The PDK used here is IHP SG13G2 with a modified .lib file: the timing, capacitance and power values were changed, while the .lef, .gds and wire RC files are unchanged. All results below are for the modified .lib, and differ from what the original PDK gives.

<file path="src/rtl/m2s_mem_responder.sv">
// Byte-wide memory responder for the Multi2Sim bridge: an in-order request FIFO feeding a
// fixed-latency access FSM. Optional `M2S_RESP_ADDR_CHECK_EN flags out-of-range addresses.
module m2s_mem_responder #(
  parameter int ADDR_W     = 8,
  parameter int MEM_DEPTH  = 256,
  parameter int LATENCY    = 2,
  parameter int FIFO_DEPTH = 4
) (
  input  logic              clk,
  input  logic              rst,
  input  logic              req_valid,
  output logic              req_ready,
  input  logic              req_write,
  input  logic [ADDR_W-1:0] req_addr,
  input  logic [7:0]        req_wdata,
  output logic              rsp_valid,
  input  logic              rsp_ready,
  output logic              rsp_write,
  output logic [7:0]        rsp_rdata,
  output logic              rsp_err
);

  localparam int PW = $clog2(FIFO_DEPTH);
  localparam int IW = (MEM_DEPTH > 1) ? $clog2(MEM_DEPTH) : 1;

  typedef struct packed {
    logic              write;
    logic [ADDR_W-1:0] addr;
    logic [7:0]        wdata;
  } req_t;

  typedef enum logic [1:0] {S_IDLE, S_WAIT, S_RESP} state_t;

  req_t        fifo_mem [FIFO_DEPTH];
  logic [7:0]  mem [MEM_DEPTH];

  logic [PW:0] wr_ptr_q, wr_ptr_d, rd_ptr_q, rd_ptr_d;
  state_t      state_q, state_d;
  req_t        work_q, work_d;
  logic [3:0]  cnt_q, cnt_d;
  logic        rsp_valid_q, rsp_valid_d;
  logic        rsp_write_q, rsp_write_d;
  logic [7:0]  rsp_rdata_q, rsp_rdata_d;
`ifdef M2S_RESP_ADDR_CHECK_EN
  logic        rsp_err_q, rsp_err_d;
`endif

  logic          full, empty, push, pop;
  logic          mem_we, addr_ok;
  logic [IW-1:0] mem_idx;
  logic [ADDR_W:0] addr_ext;

  // Extra wrap bit distinguishes full from empty when the indices match.
  assign full      = (wr_ptr_q[PW-1:0] == rd_ptr_q[PW-1:0]) && (wr_ptr_q[PW] != rd_ptr_q[PW]);
  assign empty     = (wr_ptr_q == rd_ptr_q);
  assign req_ready = !full;
  assign push      = req_valid && !full;
  assign pop       = (state_q == S_IDLE) && !empty;

  assign addr_ext = {1'b0, work_q.addr};
  assign mem_idx  = IW'(addr_ext % (ADDR_W+1)'(MEM_DEPTH));
`ifdef M2S_RESP_ADDR_CHECK_EN
  assign addr_ok  = (addr_ext < (ADDR_W+1)'(MEM_DEPTH));
`else
  assign addr_ok  = 1'b1;
`endif

  always_comb begin
    wr_ptr_d = push ? wr_ptr_q + {{PW{1'b0}}, 1'b1} : wr_ptr_q;
    rd_ptr_d = pop  ? rd_ptr_q + {{PW{1'b0}}, 1'b1} : rd_ptr_q;
  end

  always_comb begin
    state_d     = state_q;
    work_d      = work_q;
    cnt_d       = cnt_q;
    rsp_write_d = rsp_write_q;
    rsp_rdata_d = rsp_rdata_q;
`ifdef M2S_RESP_ADDR_CHECK_EN
    rsp_err_d   = rsp_err_q;
`endif
    mem_we      = 1'b0;
    case (state_q)
      S_IDLE: begin
        if (pop) begin
          work_d  = fifo_mem[rd_ptr_q[PW-1:0]];
          cnt_d   = 4'(LATENCY);
          state_d = S_WAIT;
        end
      end
      S_WAIT: begin
        if (cnt_q == 4'd0) begin
          state_d     = S_RESP;
          rsp_write_d = work_q.write;
`ifdef M2S_RESP_ADDR_CHECK_EN
          rsp_err_d   = !addr_ok;
`endif
          if (!addr_ok) begin
            rsp_rdata_d = 8'h00;
          end else if (work_q.write) begin
            mem_we      = 1'b1;
            rsp_rdata_d = work_q.wdata;
          end else begin
            rsp_rdata_d = mem[mem_idx];
          end
        end else begin
          cnt_d = cnt_q - 4'd1;
        end
      end
      S_RESP: begin
        if (rsp_ready) state_d = S_IDLE;
      end
      default: state_d = S_IDLE;
    endcase
    rsp_valid_d = (state_d == S_RESP);
  end

  always_ff @(posedge clk or posedge rst) begin
    if (rst) begin
      wr_ptr_q    <= '0;
      rd_ptr_q    <= '0;
      state_q     <= S_IDLE;
      work_q      <= '0;
      cnt_q       <= '0;
      rsp_valid_q <= 1'b0;
      rsp_write_q <= 1'b0;
      rsp_rdata_q <= 8'h00;
`ifdef M2S_RESP_ADDR_CHECK_EN
      rsp_err_q   <= 1'b0;
`endif
    end else begin
      wr_ptr_q    <= wr_ptr_d;
      rd_ptr_q    <= rd_ptr_d;
      state_q     <= state_d;
      work_q      <= work_d;
      cnt_q       <= cnt_d;
      rsp_valid_q <= rsp_valid_d;
      rsp_write_q <= rsp_write_d;
      rsp_rdata_q <= rsp_rdata_d;
`ifdef M2S_RESP_ADDR_CHECK_EN
      rsp_err_q   <= rsp_err_d;
`endif
    end
  end

  // Storage arrays carry no reset; memory contents survive rst by design.
  always_ff @(posedge clk) begin
    if (push) fifo_mem[wr_ptr_q[PW-1:0]] <= '{write: req_write, addr: req_addr, wdata: req_wdata};
  end

  always_ff @(posedge clk) begin
    if (mem_we) mem[mem_idx] <= work_q.wdata;
  end

  assign rsp_valid = rsp_valid_q;
  assign rsp_write = rsp_write_q;
  assign rsp_rdata = rsp_rdata_q;
`ifdef M2S_RESP_ADDR_CHECK_EN
  assign rsp_err   = rsp_err_q;
`else
  assign rsp_err   = 1'b0;
`endif

endmodule

</file>
<file path="config.mk">
export PLATFORM = ihp-sg13g2
export DESIGN_NAME = m2s_mem_responder
export DESIGN_NICKNAME = d
export VERILOG_FILES = /design/src/rtl/m2s_mem_responder.sv
export SDC_FILE = /design/constraint.sdc
export NUM_CORES = 2
export LEC_CHECK = 0
export ABC_AREA = 1
export BUFFER_PORTS_ARGS = -buffer_cell sg13g2_buf_4
export CAP_MARGIN = 20
export CORE_ASPECT_RATIO = 1.4
export CORE_MARGIN = 22
export CORE_UTILIZATION = 45
export CTS_CLUSTER_DIAMETER = 40
export DETAILED_ROUTE_END_ITERATION = 16
export GPL_TIMING_DRIVEN = 0
export LIB_FILES = /design/modified/sg13g2_stdcell_typ_1p20V_25C.lib
export PLACE_DENSITY = 0.7
export SETUP_SLACK_MARGIN = 0.05
export SYNTH_ARGS = -nofsm -noshare
export SYNTH_HDL_FRONTEND = slang
export SYNTH_SLANG_ARGS = --single-unit
</file>
<file path="constraint.sdc">
create_clock -name clk -period 3.6 [get_ports clk]
set_input_delay 0 -clock clk [delete_from_list [all_inputs] [get_ports clk]]
set_output_delay 0 -clock clk [all_outputs]
set_load 0.02 [all_outputs]
</file>
<file path="ihp-sg13g2_excerpts/config.mk">
# From ihp-sg13g2/config.mk (excerpt)
# A value set with ?= is a default, which the design's own settings replace.
export DONT_USE_CELLS += \
sg13g2_lgcp_1 \
sg13g2_sighold \
sg13g2_slgcp_1 \
sg13g2_dfrbp_2
export IO_PLACER_V ?= Metal2
export IO_PLACER_H ?= Metal3
export CORE_MARGIN ?= 17.5
export PLACE_DENSITY ?= 0.65
export MIN_ROUTING_LAYER    ?= Metal2
export MAX_ROUTING_LAYER    ?= Metal5
</file>
<file path="ihp-sg13g2_excerpts/tech.lef">
# From ihp-sg13g2/lef/sg13g2_tech.lef (excerpt)
LAYER Metal1
  TYPE ROUTING ;
  DIRECTION HORIZONTAL ;
  PITCH 0.42 ;
  WIDTH 0.16 ;
END Metal1
LAYER Metal2
  TYPE ROUTING ;
  DIRECTION VERTICAL ;
  PITCH 0.48 ;
  WIDTH 0.20 ;
END Metal2
LAYER Metal3
  TYPE ROUTING ;
  DIRECTION HORIZONTAL ;
  PITCH 0.42 ;
  WIDTH 0.20 ;
END Metal3
LAYER Metal4
  TYPE ROUTING ;
  DIRECTION VERTICAL ;
  PITCH 0.48 ;
  WIDTH 0.20 ;
END Metal4
LAYER Metal5
  TYPE ROUTING ;
  DIRECTION HORIZONTAL ;
  PITCH 0.42 ;
  WIDTH 0.20 ;
END Metal5
# From ihp-sg13g2/lef/sg13g2_stdcell.lef (excerpt)
SITE CoreSite
  CLASS CORE ;
  SIZE 0.48 BY 3.78 ;
END CoreSite
</file>
<file path="ihp-sg13g2_excerpts/setRC.tcl">
# From ihp-sg13g2/setRC.tcl (excerpt)
# kohm/um and pF/um, for estimates until the routed wires are extracted.
set_layer_rc -layer Metal2 -resistance 2.53519E-03 -capacitance 1.69121E-04
set_layer_rc -layer Metal3 -resistance 1.54329E-03 -capacitance 1.82832E-04
set_layer_rc -layer Metal4 -resistance 6.31424E-04 -capacitance 1.66454E-04
set_layer_rc -layer Metal5 -resistance 6.84051E-04 -capacitance 8.57431E-05
set_wire_rc -signal -resistance 2.07259E-03 -capacitance 1.73072E-04
set_wire_rc -clock -resistance 2.48603E-03 -capacitance 1.44812E-04
</file>
<file path="ihp-sg13g2_excerpts/modified/cells.lib">
/* modified .lib: these are not the original PDK's values */
/* An excerpt, not the whole library; the values are the modified ones that the flow read. Cells:
   for some kinds of gate, the type with the most total area after synthesis. It also covers part of
   the worst setup path after synthesis. Delay tables are given for some arcs of that path, cut to
   the rows and columns near its slews and loads. Where several tables fit an arc's edges, the
   slowest sets its delay; tables that set no delay on this path are left out. Further tables are
   examples, with their first few index points only. Everything else is left out. */
/* /design/modified/sg13g2_stdcell_typ_1p20V_25C.lib (modified) */
library (sg13g2_stdcell_typ_1p20V_25C) {
  delay_model : table_lookup;
  capacitive_load_unit (1,pf);
  leakage_power_unit : "1pW";
  time_unit : "1ns";
  voltage_unit : "1V";
  nom_voltage : 1.2;
  power_lut_template (POWER_7x7ds1) {
    variable_1 : input_transition_time;
    variable_2 : total_output_net_capacitance;
  }
  lu_table_template (TIMING_DELAY_7x7ds1) {
    variable_1 : input_net_transition;
    variable_2 : total_output_net_capacitance;
  }
  power_lut_template (passive_POWER_7x1ds1) {
    variable_1 : input_transition_time;
  }
  cell (sg13g2_a21oi_1) {
    area : 9.072;
    cell_leakage_power : 93.8711;
    pin (Y) {
      direction : "output";
      function : "!((A1*A2)+B1)";
      max_capacitance : 0.3;
      timing () {
        related_pin : "A1";
        timing_sense : negative_unate;
        timing_type : combinational;
        cell_rise (TIMING_DELAY_7x7ds1) {
          index_1 ("0.0186, 0.0966, 0.174");
          index_2 ("0.001, 0.0234");
          values ( \
            "0.0797473, 0.303795", \
            "0.123501, 0.358975", \
            "0.147452, 0.405368" \
          );
        }
      }
    }
    pin (A1) {
      direction : "input";
      capacitance : 0.00385782;
    }
    pin (A2) {
      direction : "input";
      capacitance : 0.00390335;
    }
    pin (B1) {
      direction : "input";
      capacitance : 0.00368421;
    }
  }
  cell (sg13g2_and2_1) {
    area : 9.072;
    cell_leakage_power : 101.831;
    pin (X) {
      direction : "output";
      function : "(A*B)";
      max_capacitance : 0.3;
      timing () {
        related_pin : "A";
        timing_sense : positive_unate;
        timing_type : combinational;
        cell_rise (TIMING_DELAY_7x7ds1) {
          index_1 ("0.0186, 0.0966");
          index_2 ("0.001, 0.0234");
          values ( \
            "0.0643086, 0.13103", \
            "0.0955326, 0.163198" \
          );
        }
      }
    }
    pin (A) {
      direction : "input";
      capacitance : 0.00277139;
    }
    pin (B) {
      direction : "input";
      capacitance : 0.00276437;
    }
  }
  cell (sg13g2_buf_16) {
    area : 45.36;
    pin (X) {
      direction : "output";
      function : "A";
      max_capacitance : 4.8;
      timing () {
        related_pin : "A";
        timing_sense : positive_unate;
        timing_type : combinational;
        cell_rise (TIMING_DELAY_7x7ds1) {
          index_1 ("0.0966, 0.174");
          index_2 ("0.001, 0.3744");
          values ( \
            "0.129182, 0.232911", \
            "0.162876, 0.269387" \
          );
        }
      }
    }
    pin (A) {
      direction : "input";
      capacitance : 0.0151744;
    }
  }
  cell (sg13g2_buf_8) {
    area : 23.5872;
    cell_leakage_power : 353.272;
    pin (X) {
      direction : "output";
      function : "A";
      max_capacitance : 2.4;
      internal_power () {
        related_pin : "A";
        rise_power (POWER_7x7ds1) {
          index_1 ("0.0186, 0.0966");
          index_2 ("0.001, 0.1872");
          values ( \
            "0.0479778, 0.053465", \
            "0.0470327, 0.0508296" \
          );
        }
      }
    }
    pin (A) {
      direction : "input";
      capacitance : 0.00762354;
    }
  }
  cell (sg13g2_dfrbpq_1) {
    area : 48.9888;
    cell_leakage_power : 362.466;
    pin (Q) {
      direction : "output";
      function : "IQ";
      max_capacitance : 0.3;
      timing () {
        related_pin : "CLK";
        timing_sense : non_unate;
        timing_type : rising_edge;
        cell_rise (TIMING_DELAY_7x7ds1) {
          index_1 ("0.0186, 0.0966, 0.174");
          index_2 ("0.001, 0.0234");
          values ( \
            "0.229779, 0.325687", \
            "0.285008, 0.381762", \
            "0.322741, 0.419318" \
          );
        }
      }
    }
    pin (CLK) {
      direction : "input";
      capacitance : 0.00304665;
      internal_power () {
        rise_power (passive_POWER_7x1ds1) {
          index_1 ("0.0186, 0.0966");
          values ( \
            "0.0209889, 0.0202549" \
          );
        }
      }
    }
    pin (D) {
      direction : "input";
      capacitance : 0.00156158;
    }
    pin (RESET_B) {
      direction : "input";
      capacitance : 0.00559533;
    }
    ff (IQ,IQN) {
      clear : "RESET_B'";
      clocked_on : "CLK";
      next_state : "D";
    }
  }
  cell (sg13g2_inv_1) {
    area : 5.4432;
    cell_leakage_power : 54.8128;
    pin (Y) {
      direction : "output";
      function : "!(A)";
      max_capacitance : 0.3;
    }
    pin (A) {
      direction : "input";
      capacitance : 0.00289612;
    }
  }
  cell (sg13g2_inv_4) {
    area : 10.8864;
    pin (Y) {
      direction : "output";
      function : "!(A)";
      max_capacitance : 1.2;
      timing () {
        related_pin : "A";
        timing_sense : negative_unate;
        timing_type : combinational;
        cell_fall (TIMING_DELAY_7x7ds1) {
          index_1 ("0.0966, 0.174");
          index_2 ("0.001, 0.0936");
          values ( \
            "0.0457318, 0.168278", \
            "0.0571055, 0.216827" \
          );
        }
      }
    }
    pin (A) {
      direction : "input";
      capacitance : 0.0113333;
    }
  }
  cell (sg13g2_mux2_1) {
    area : 18.144;
    cell_leakage_power : 142.877;
    pin (X) {
      direction : "output";
      function : "(!S*A0)+(S*A1)";
      max_capacitance : 0.3;
      timing () {
        related_pin : "A0";
        timing_sense : positive_unate;
        timing_type : combinational;
        cell_rise (TIMING_DELAY_7x7ds1) {
          index_1 ("0.0186, 0.0966");
          index_2 ("0.001, 0.0234");
          values ( \
            "0.0948702, 0.179673", \
            "0.137516, 0.222718" \
          );
        }
      }
    }
    pin (A0) {
      direction : "input";
      capacitance : 0.00230786;
    }
    pin (A1) {
      direction : "input";
      capacitance : 0.00239423;
    }
    pin (S) {
      direction : "input";
      capacitance : 0.00419176;
    }
  }
  cell (sg13g2_nand2_1) {
    area : 7.2576;
    cell_leakage_power : 47.1224;
    pin (Y) {
      direction : "output";
      function : "!(A*B)";
      max_capacitance : 0.3;
      timing () {
        related_pin : "A";
        timing_sense : negative_unate;
        timing_type : combinational;
        cell_fall (TIMING_DELAY_7x7ds1) {
          index_1 ("0.0186, 0.0966, 0.174");
          index_2 ("0.001, 0.0234, 0.039");
          values ( \
            "0.042209, 0.173799, 0.263036", \
            "0.0741037, 0.231839, 0.322248", \
            "0.0920818, 0.281677, 0.378266" \
          );
        }
      }
    }
    pin (A) {
      direction : "input";
      capacitance : 0.00331882;
    }
    pin (B) {
      direction : "input";
      capacitance : 0.00342484;
    }
  }
  cell (sg13g2_nor2_1) {
    area : 7.2576;
    cell_leakage_power : 43.1202;
    pin (Y) {
      direction : "output";
      function : "!(A+B)";
      max_capacitance : 0.3;
      timing () {
        related_pin : "A";
        timing_sense : negative_unate;
        timing_type : combinational;
        cell_rise (TIMING_DELAY_7x7ds1) {
          index_1 ("0.0186, 0.0966, 0.174");
          index_2 ("0.001, 0.0234");
          values ( \
            "0.0432063, 0.178105", \
            "0.0675789, 0.210161", \
            "0.080822, 0.238132" \
          );
        }
      }
      internal_power () {
        related_pin : "B";
        rise_power (POWER_7x7ds1) {
          index_1 ("0.0186, 0.0966, 0.174");
          index_2 ("0.001, 0.0234");
          values ( \
            "0.00300584, 0.00356805", \
            "0.00289359, 0.00322721", \
            "0.00310094, 0.00319745" \
          );
        }
      }
    }
    pin (A) {
      direction : "input";
      capacitance : 0.00270621;
    }
    pin (B) {
      direction : "input";
      capacitance : 0.00259796;
    }
  }
  cell (sg13g2_o21ai_1) {
    area : 9.072;
    cell_leakage_power : 138.038;
    pin (Y) {
      direction : "output";
      function : "!((A1+A2)*B1)";
      max_capacitance : 0.3;
      timing () {
        related_pin : "B1";
        timing_sense : negative_unate;
        timing_type : combinational;
        when : "(!A1 * A2)";
        cell_rise (TIMING_DELAY_7x7ds1) {
          index_1 ("0.0186, 0.0966, 0.174");
          index_2 ("0.001, 0.0234, 0.039");
          values ( \
            "0.0335505, 0.132945, 0.199873", \
            "0.0639898, 0.188488, 0.256872", \
            "0.0800157, 0.234816, 0.308801" \
          );
        }
      }
    }
    pin (A1) {
      direction : "input";
      capacitance : 0.00428187;
    }
    pin (A2) {
      direction : "input";
      capacitance : 0.00424256;
    }
    pin (B1) {
      direction : "input";
      capacitance : 0.00407623;
    }
  }
  cell (sg13g2_tiehi) {
    area : 7.2576;
    cell_leakage_power : 36.5816;
    pin (L_HI) {
      direction : "output";
      function : "1";
    }
  }
  cell (sg13g2_xnor2_1) {
    area : 14.5152;
    cell_leakage_power : 146.075;
    pin (Y) {
      direction : "output";
      function : "!(A^B)";
      max_capacitance : 0.3;
      timing () {
        related_pin : "A";
        timing_sense : non_unate;
        timing_type : combinational;
        cell_rise (TIMING_DELAY_7x7ds1) {
          index_1 ("0.0186, 0.0966, 0.174");
          index_2 ("0.001, 0.0234, 0.039");
          values ( \
            "0.0630995, 0.216241, 0.320563", \
            "0.0950478, 0.253556, 0.3583", \
            "0.114895, 0.285786, 0.391434" \
          );
        }
      }
    }
    pin (A) {
      direction : "input";
      capacitance : 0.00663371;
    }
    pin (B) {
      direction : "input";
      capacitance : 0.00600421;
    }
  }
}
</file>
Results with the modified .lib:
Word-level counts from Yosys, hierarchy flattened
Memory sizes are Yosys's and may differ from the RTL's. A register that Yosys moved wholly into a read port is not among the register bits. Index checks and enable logic that the tools add are counted.

Add/sub/neg operators: 3. Equality and inequality tests: 8. Mux-type cells: 14. Reductions and logical operators: 11.

Operators by type and width (count): $mux 4 (2); $pmux 4 s2 (1); $mux 1 (7); $add 3x1->3 const B (2); $mux 2 (3); $pmux 2 s3 (1); $eq 2x2->1 const B (2); $logic_not 4->1 (1); $ne 2x2->1 const B (2); $reduce_and 2->1 (2); $sub 4x1->4 const B (1); $eq 3x3->1 (1); $logic_and 1x1->1 (3); $reduce_and 3->1 (1); $eq 2x1->1 const B (1); $eq 2x2->1 (1); $logic_not 1->1 (2); $logic_not 2->1 (1); $reduce_bool 2->1 (1); $ne 1x1->1 (1).

Bits in registers: 14. RAM bits: 2116. Output and inout bits: 12. Word-level logic and storage cells: 44. Memories: 2.

Memories: mem (depth 256, width 8, rd ports 1, clocked after memory_dff 1, write ports 1, RTL line 35) `logic [7:0] mem [MEM_DEPTH];`; fifo_mem (depth 4, width 17, rd ports 1, clocked after memory_dff 1, write ports 1, RTL line 34) `req_t fifo_mem [FIFO_DEPTH];`.

Longest topological paths before layout
Word-level depth: 6. Mapped depth: 23. Depth with buffers taken out: 19.

Least setup slack after synthesis
No wires, ideal clock.

Path type: reg2reg. Start point: reg work_q (netlist bit addr_ext[0]). End point: mem mem[183][6]. Setup time: 0.195 ns. Arrival time: 1.943 ns. Required time: 3.405 ns. Setup slack: 1.463 ns. Cell stages (with the launch flop): 16. Cell sequence: dfrbpq_1 > buf_16 > nand2_1 > buf_8 > buf_16 > buf_8 > buf_8 > buf_8 > nor2_1 > inv_4 > buf_4 > nor2_1 > buf_8 > buf_8 > nand2_1 > o21ai_1.

RTL lines: start: declaration (RTL line 39) `req_t work_q, work_d;`; start signal: assignment (RTL line 135) `work_q <= work_d;`; end: declaration (RTL line 35).

Straight into the memory's write port.

Worst setup path after layout
Start point: reg work_q[2] (netlist name). End point: mem mem[132][2].

Straight into the memory's write port.

The excerpt's cells in the synthesized netlist
Instances and area: dfrbpq_1 (count 2154, area 105521.9 µm²); nor2_1 (count 3119, area 22636.5 µm²); buf_8 (count 489, area 11534.1 µm²); o21ai_1 (count 1173, area 10641.5 µm²); nand2_1 (count 1293, area 9384.1 µm²); a21oi_1 (count 973, area 8827.1 µm²); inv_1 (count 1348, area 7337.4 µm²); buf_16 (count 76, area 3447.4 µm²); and2_1 (count 285, area 2585.5 µm²); inv_4 (count 12, area 130.6 µm²); xnor2_1 (count 3, area 43.5 µm²); mux2_1 (count 1, area 18.1 µm²); tiehi (count 1, area 7.3 µm²); other types (18) (count 2521, area 24637.4 µm²); all cells (count 13448, area 206752.4 µm²).

Slew, load and delay along the worst setup path after synthesis
No wires, ideal clock.

Path type: reg2reg. Clock arrival at the launching flip-flop: 0.0000 ns.

Arc by arc: dfrbpq_1 (arc CLK -> Q, edges rise -> rise, slew at the input 0.0000 ns, load 0.0154 pF, arc delay 0.2783 ns, arrival at the output 0.2783 ns); buf_16 (arc A -> X, edges rise -> rise, slew at the input 0.1066 ns, load 0.0350 pF, arc delay 0.1430 ns, arrival at the output 0.4213 ns); nand2_1 (arc A -> Y, edges rise -> fall, slew at the input 0.0369 ns, load 0.0075 pF, arc delay 0.0896 ns, arrival at the output 0.5109 ns); buf_8 (arc A -> X, edges fall -> fall, slew at the input 0.0799 ns, load 0.0437 pF, arc delay 0.1483 ns, arrival at the output 0.6592 ns); buf_16 (arc A -> X, edges fall -> fall, slew at the input 0.0464 ns, load 0.0421 pF, arc delay 0.1155 ns, arrival at the output 0.7747 ns); buf_8 (arc A -> X, edges fall -> fall, slew at the input 0.0341 ns, load 0.0283 pF, arc delay 0.1105 ns, arrival at the output 0.8853 ns); buf_8 (arc A -> X, edges fall -> fall, slew at the input 0.0368 ns, load 0.0303 pF, arc delay 0.1132 ns, arrival at the output 0.9985 ns); buf_8 (arc A -> X, edges fall -> fall, slew at the input 0.0379 ns, load 0.0261 pF, arc delay 0.1119 ns, arrival at the output 1.1104 ns); nor2_1 (arc A -> Y, edges fall -> rise, slew at the input 0.0358 ns, load 0.0115 pF, arc delay 0.1128 ns, arrival at the output 1.2233 ns); inv_4 (arc A -> Y, edges rise -> fall, slew at the input 0.1225 ns, load 0.0270 pF, arc delay 0.0874 ns, arrival at the output 1.3107 ns); buf_4 (arc A -> X, edges fall -> fall, slew at the input 0.0623 ns, load 0.0372 pF, arc delay 0.1501 ns, arrival at the output 1.4608 ns); nor2_1 (arc A -> Y, edges fall -> rise, slew at the input 0.0605 ns, load 0.0078 pF, arc delay 0.0982 ns, arrival at the output 1.5590 ns); buf_8 (arc A -> X, edges rise -> rise, slew at the input 0.0917 ns, load 0.0280 pF, arc delay 0.1407 ns, arrival at the output 1.6997 ns); buf_8 (arc A -> X, edges rise -> rise, slew at the input 0.0422 ns, load 0.0426 pF, arc delay 0.1155 ns, arrival at the output 1.8152 ns); nand2_1 (arc A -> Y, edges rise -> fall, slew at the input 0.0489 ns, load 0.0040 pF, arc delay 0.0733 ns, arrival at the output 1.8885 ns); o21ai_1 (arc B1 -> Y, edges fall -> rise, slew at the input 0.0641 ns, load 0.0016 pF, arc delay 0.0541 ns, arrival at the output 1.9426 ns).

Arrival time: 1.9426 ns. Required time: 3.4051 ns. Setup slack: 1.4625 ns.

Results with the modified .lib:
==> summary.txt <==
Setup path
  – Crit path cell chain: buf_1 > inv_1 > buf_1 > buf_1 > buf_1 > buf_1 > a21oi_1
  – Data arrival, critical path: 4.22 ns
  – R2R Setup Slk: -0.21 ns
  – Required time of the critical path: about 4.0 ns
  – Worst setup SP type: register
  – Most frequent CP cell: buf_1
  – Setup crit end kind: register
  – Critical path's slowest cell: buf_1
  – Crit Path Max Fanout: 8
  – Crit Path Category: reg -> reg
  – Largest stage delay on the critical path: ~0.73 ns

Power
  – Worst vdd ir: about 25 mV
  – NetSw: approximately 37 mW
  – Pwr per Cell Area: about 560 mW/mm^2
  – Sequential fraction of design power: 48.9%
  – Sw Ratio: between 20% and 30%
  – Leak: 8830 nW
  – P_int: about 110 mW
  – Clk network pwr share: between 20 and 25%
  – Logic gate share of total power: between 20% and 30%
  – Power, Total: 148 mW

Cells and area
  – Filler cell count in the final layout: roughly 24k
  – Area growth syn-to-layout: 27.5%
  – Util after Layout: around 58%
  – Fin area: between 0.2 and 0.3 mm^2
  – # nets final: approximately 17k
  – Share of layout cells above drive strength 1: between 10 and 15%
  – Finished Layout Cells: between 15k and 20k

STA
  – Worst slew margin: between 50 and 60%
  – Final Hold Violating Endpoints: 0
  – Period utilization: 106%
  – RSZ-0062 raised after global routing: true
  – Fin crit period: 3.81 ns
  – Final setup vio count: 31
  – Final Skew: ~0.023 ns
  – FMAX: approximately 260 MHz
  – Slew Limit Fails: 0
  – Post-route setup slack: -0.214 ns
  – Setup TNS: -3.69 ns
  – Max-fanout violation count: 14
  – Final hold slack: 0.257 ns
  – Worst Max-Slew Pin Slew: 1.08 ns

Global route
  – Grt ovf: 0
  – Vias in the first global route: between 90k and 100k
  – Aggregate global-route resource usage: 21.2%
  – Antenna violations before repair: 61
  – Largest net degree at the start of global routing: 9
  – First-pass GRT wire length: about 1100 mm

Clocking
  – Max Buffers Root-to-Sink: 4
  – Clk sinks: around 2.2k
  – Num CTS Buffers: roughly 440
  – CTS clk-pin slew, worst paths: 0.04 ns
  – TritonCTS clock tree: done
  – H-tree levels: 6
  – Worst-Skew Late Latency: 0.67 ns
  – Clk root buf: buf_16

Yosys
  – Synth area leaders: dfrbpq_1 51%, nor2_1 11%, buf_8 5.6%
  – Post-synth top area share: between 50% and 60%
  – #FFs+latches synth: roughly 2.2k
  – Sequential share of the synthesized area: between 50% and 60%
  – Mapped Cells: 13.4k
  – Synth warn: 1
  – Library cells used by synthesis: 31
  – Main flop type after synthesis: dfrbpq_1
  – Synth area leader: dfrbpq_1
  – Syn_area_per_cell: ~15 um^2
  – Mapped Area: a little over 0.2 mm^2
  – Top cells by count, synth: 3119 x nor2_1, 2154 x dfrbpq_1, 1348 x inv_1, 1293 x nand2_1, 1255 x nor2b_1
  – Top-count cell post-synth: nor2_1

Die
  – Well tap count: 0
  – Std cell rows: ~210
  – Initial Utilization: 45.3%
  – Die X: about 620 um
  – Core footprint: 0.457 mm^2
  – IO Pins: 33
  – Die Span Y: between 800 and 900 um
  – Die ar.: roughly 0.52 mm^2

Placed design
  – Placed insts: 16.4k
  – Area post-placement: between 0.2 and 0.25 mm^2
  – Gp weighted congestion: 0.637
  – Post-DP HPWL: approximately 700 mm
  – Setup WS pre-CTS: -4.43 ns
  – PortBufs: 31

Drt
  – Wire length on Metal4: around 220 mm
  – WL/cell: ~51 um
  – Via/cell ratio: 6.66
  – First drt pass iteration count: 6
  – Routed vias: between 100k and 150k
  – WL Metal2: between 300 and 400 mm
  – Metal3 routed wirelength: between 300 and 400 mm
  – Routed Antenna Nets: 0
  – Total Wirelength: a little under 900 mm
  – Initial drt markers: roughly 18k
  – Residual DRC count: 0

Min path
  – Hold crit path type: in -> async

Outcome
  – Failing checks: fanout limit, setup timing
  – Status: complete, but fails checks

Run
  – MaxCap Viol Count: 0
## per-layer routing
metal / share of wire (%) / vias up / GRT usage, %
Metal1: - / 48900 / -
Metal2: 37 / 53900 / 45.6
Metal3: 37 / 11200 / 28.8
Metal4: 25 / 1459 / 12.7
Metal5: 1.7 / - / 0.347
## critical path, delay by kind of cell, from the launching register on
| kind | cells | cell delay, ns |
|---|---|---|
| flops | 1 | 0.25 |
| buf+inv | 6 | 3.03 |
| compound gates | 1 | 0.28 |
## path summary, 6_finish.rpt
path                                        from  depth (start not counted)                      end
setup / recovery           work_q[2]$_DFFE_PP0P_                          7    mem[132][2]$_DFFE_PP_
hold / removal                               rst                          3    work_q[4]$_DFFE_PP0P_
setup reg to reg           work_q[2]$_DFFE_PP0P_                          7    mem[132][2]$_DFFE_PP_
hold reg to reg             cnt_q[3]$_DFFE_PP0P_                          2     cnt_q[3]$_DFFE_PP0P_
max in group asynchronous                    rst                          6    work_q[1]$_DFFE_PP0P_
min in group clk                       req_valid                          6  wr_ptr_q[0]$_DFFE_PP0P_
## timing repair
action,CTS,global route
hold buffers,20,0
endpoints found under the hold margin,71,0
resized for setup,1053,342
setup endpoints to repair,2038,984
cloned,0,0
pin swaps,41,48
setup buffers,72,55
## logic make-up (layout without fill, tap and decap cells)
family / count (synthesis) / count (layout) / share of synthesized area [%]
AO/OA/AOI/OAI: 2177 / 2177 / 9.62
other: 2 / 2188 / 0.00702
flip-flops: 2154 / 2154 / 51.0
XOR/XNOR: 6 / 6 / 0.0421
buffers and inverters: 2540 / 4248 / 13.9
multiplexers: 1 / 1 / 0.00878
AND/OR/NAND/NOR: 6568 / 6568 / 25.4
## final cells by class
class,instances,area [um^2],share of cell area (%)
sequential,2154,106000,40.0
multi-input combinational,8752,73800,28.0
buffer,1154,23100,8.75
clock buffer,529,22300,8.45
tie,2117,15400,5.83
timing repair buffer,1000,13600,5.15
inverter,1384,7780,2.95
clock inverter,181,1850,0.702
antenna,71,386,0.147
## cell usage in the layout (no fill, tap or decap), types with 25 or more instances in the layout
master,instances
a21oi_1,965
and2_1,262
and4_1,25
antennanp,71
buf_1,664
buf_16,673
buf_2,317
buf_4,380
buf_8,629
dfrbpq_1,2152
inv_1,1344
inv_2,72
inv_4,126
nand2_1,1280
nand2_2,78
nor2_1,3044
nor2_2,153
nor2b_1,1243
nor3_1,130
nor4_1,234
nor4_2,67
o21ai_1,1173
tiehi,2116
## registers in the layout, indices dropped and copies added, names as in the netlist, 3 cells and up
signal	flops
rd_ptr_q	3
fifo_mem	68
rsp_rdata	8
mem	2048
wr_ptr_q	3
cnt_q	4
work_q	9
addr_ext	8
## power groups by stage
| stage | logic [mW] | registers, mW | clock network (mW) |
|---|---|---|---|
| 2_1_floorplan | 12.5 | 72.8 | 0 |
| 3_3_place_gp | 28.0 | 73.1 | 0 |
| 3_5_place_dp | 32.7 | 73.1 | 0 |
| 4_1_cts | 36.4 | 72.4 | 35.4 |
| 5_1_grt | 39.5 | 72.6 | 36.4 |
| 6_report | 39.9 | 72.5 | 35.9 |
Note: power is estimated with default switching activity, not from simulation.
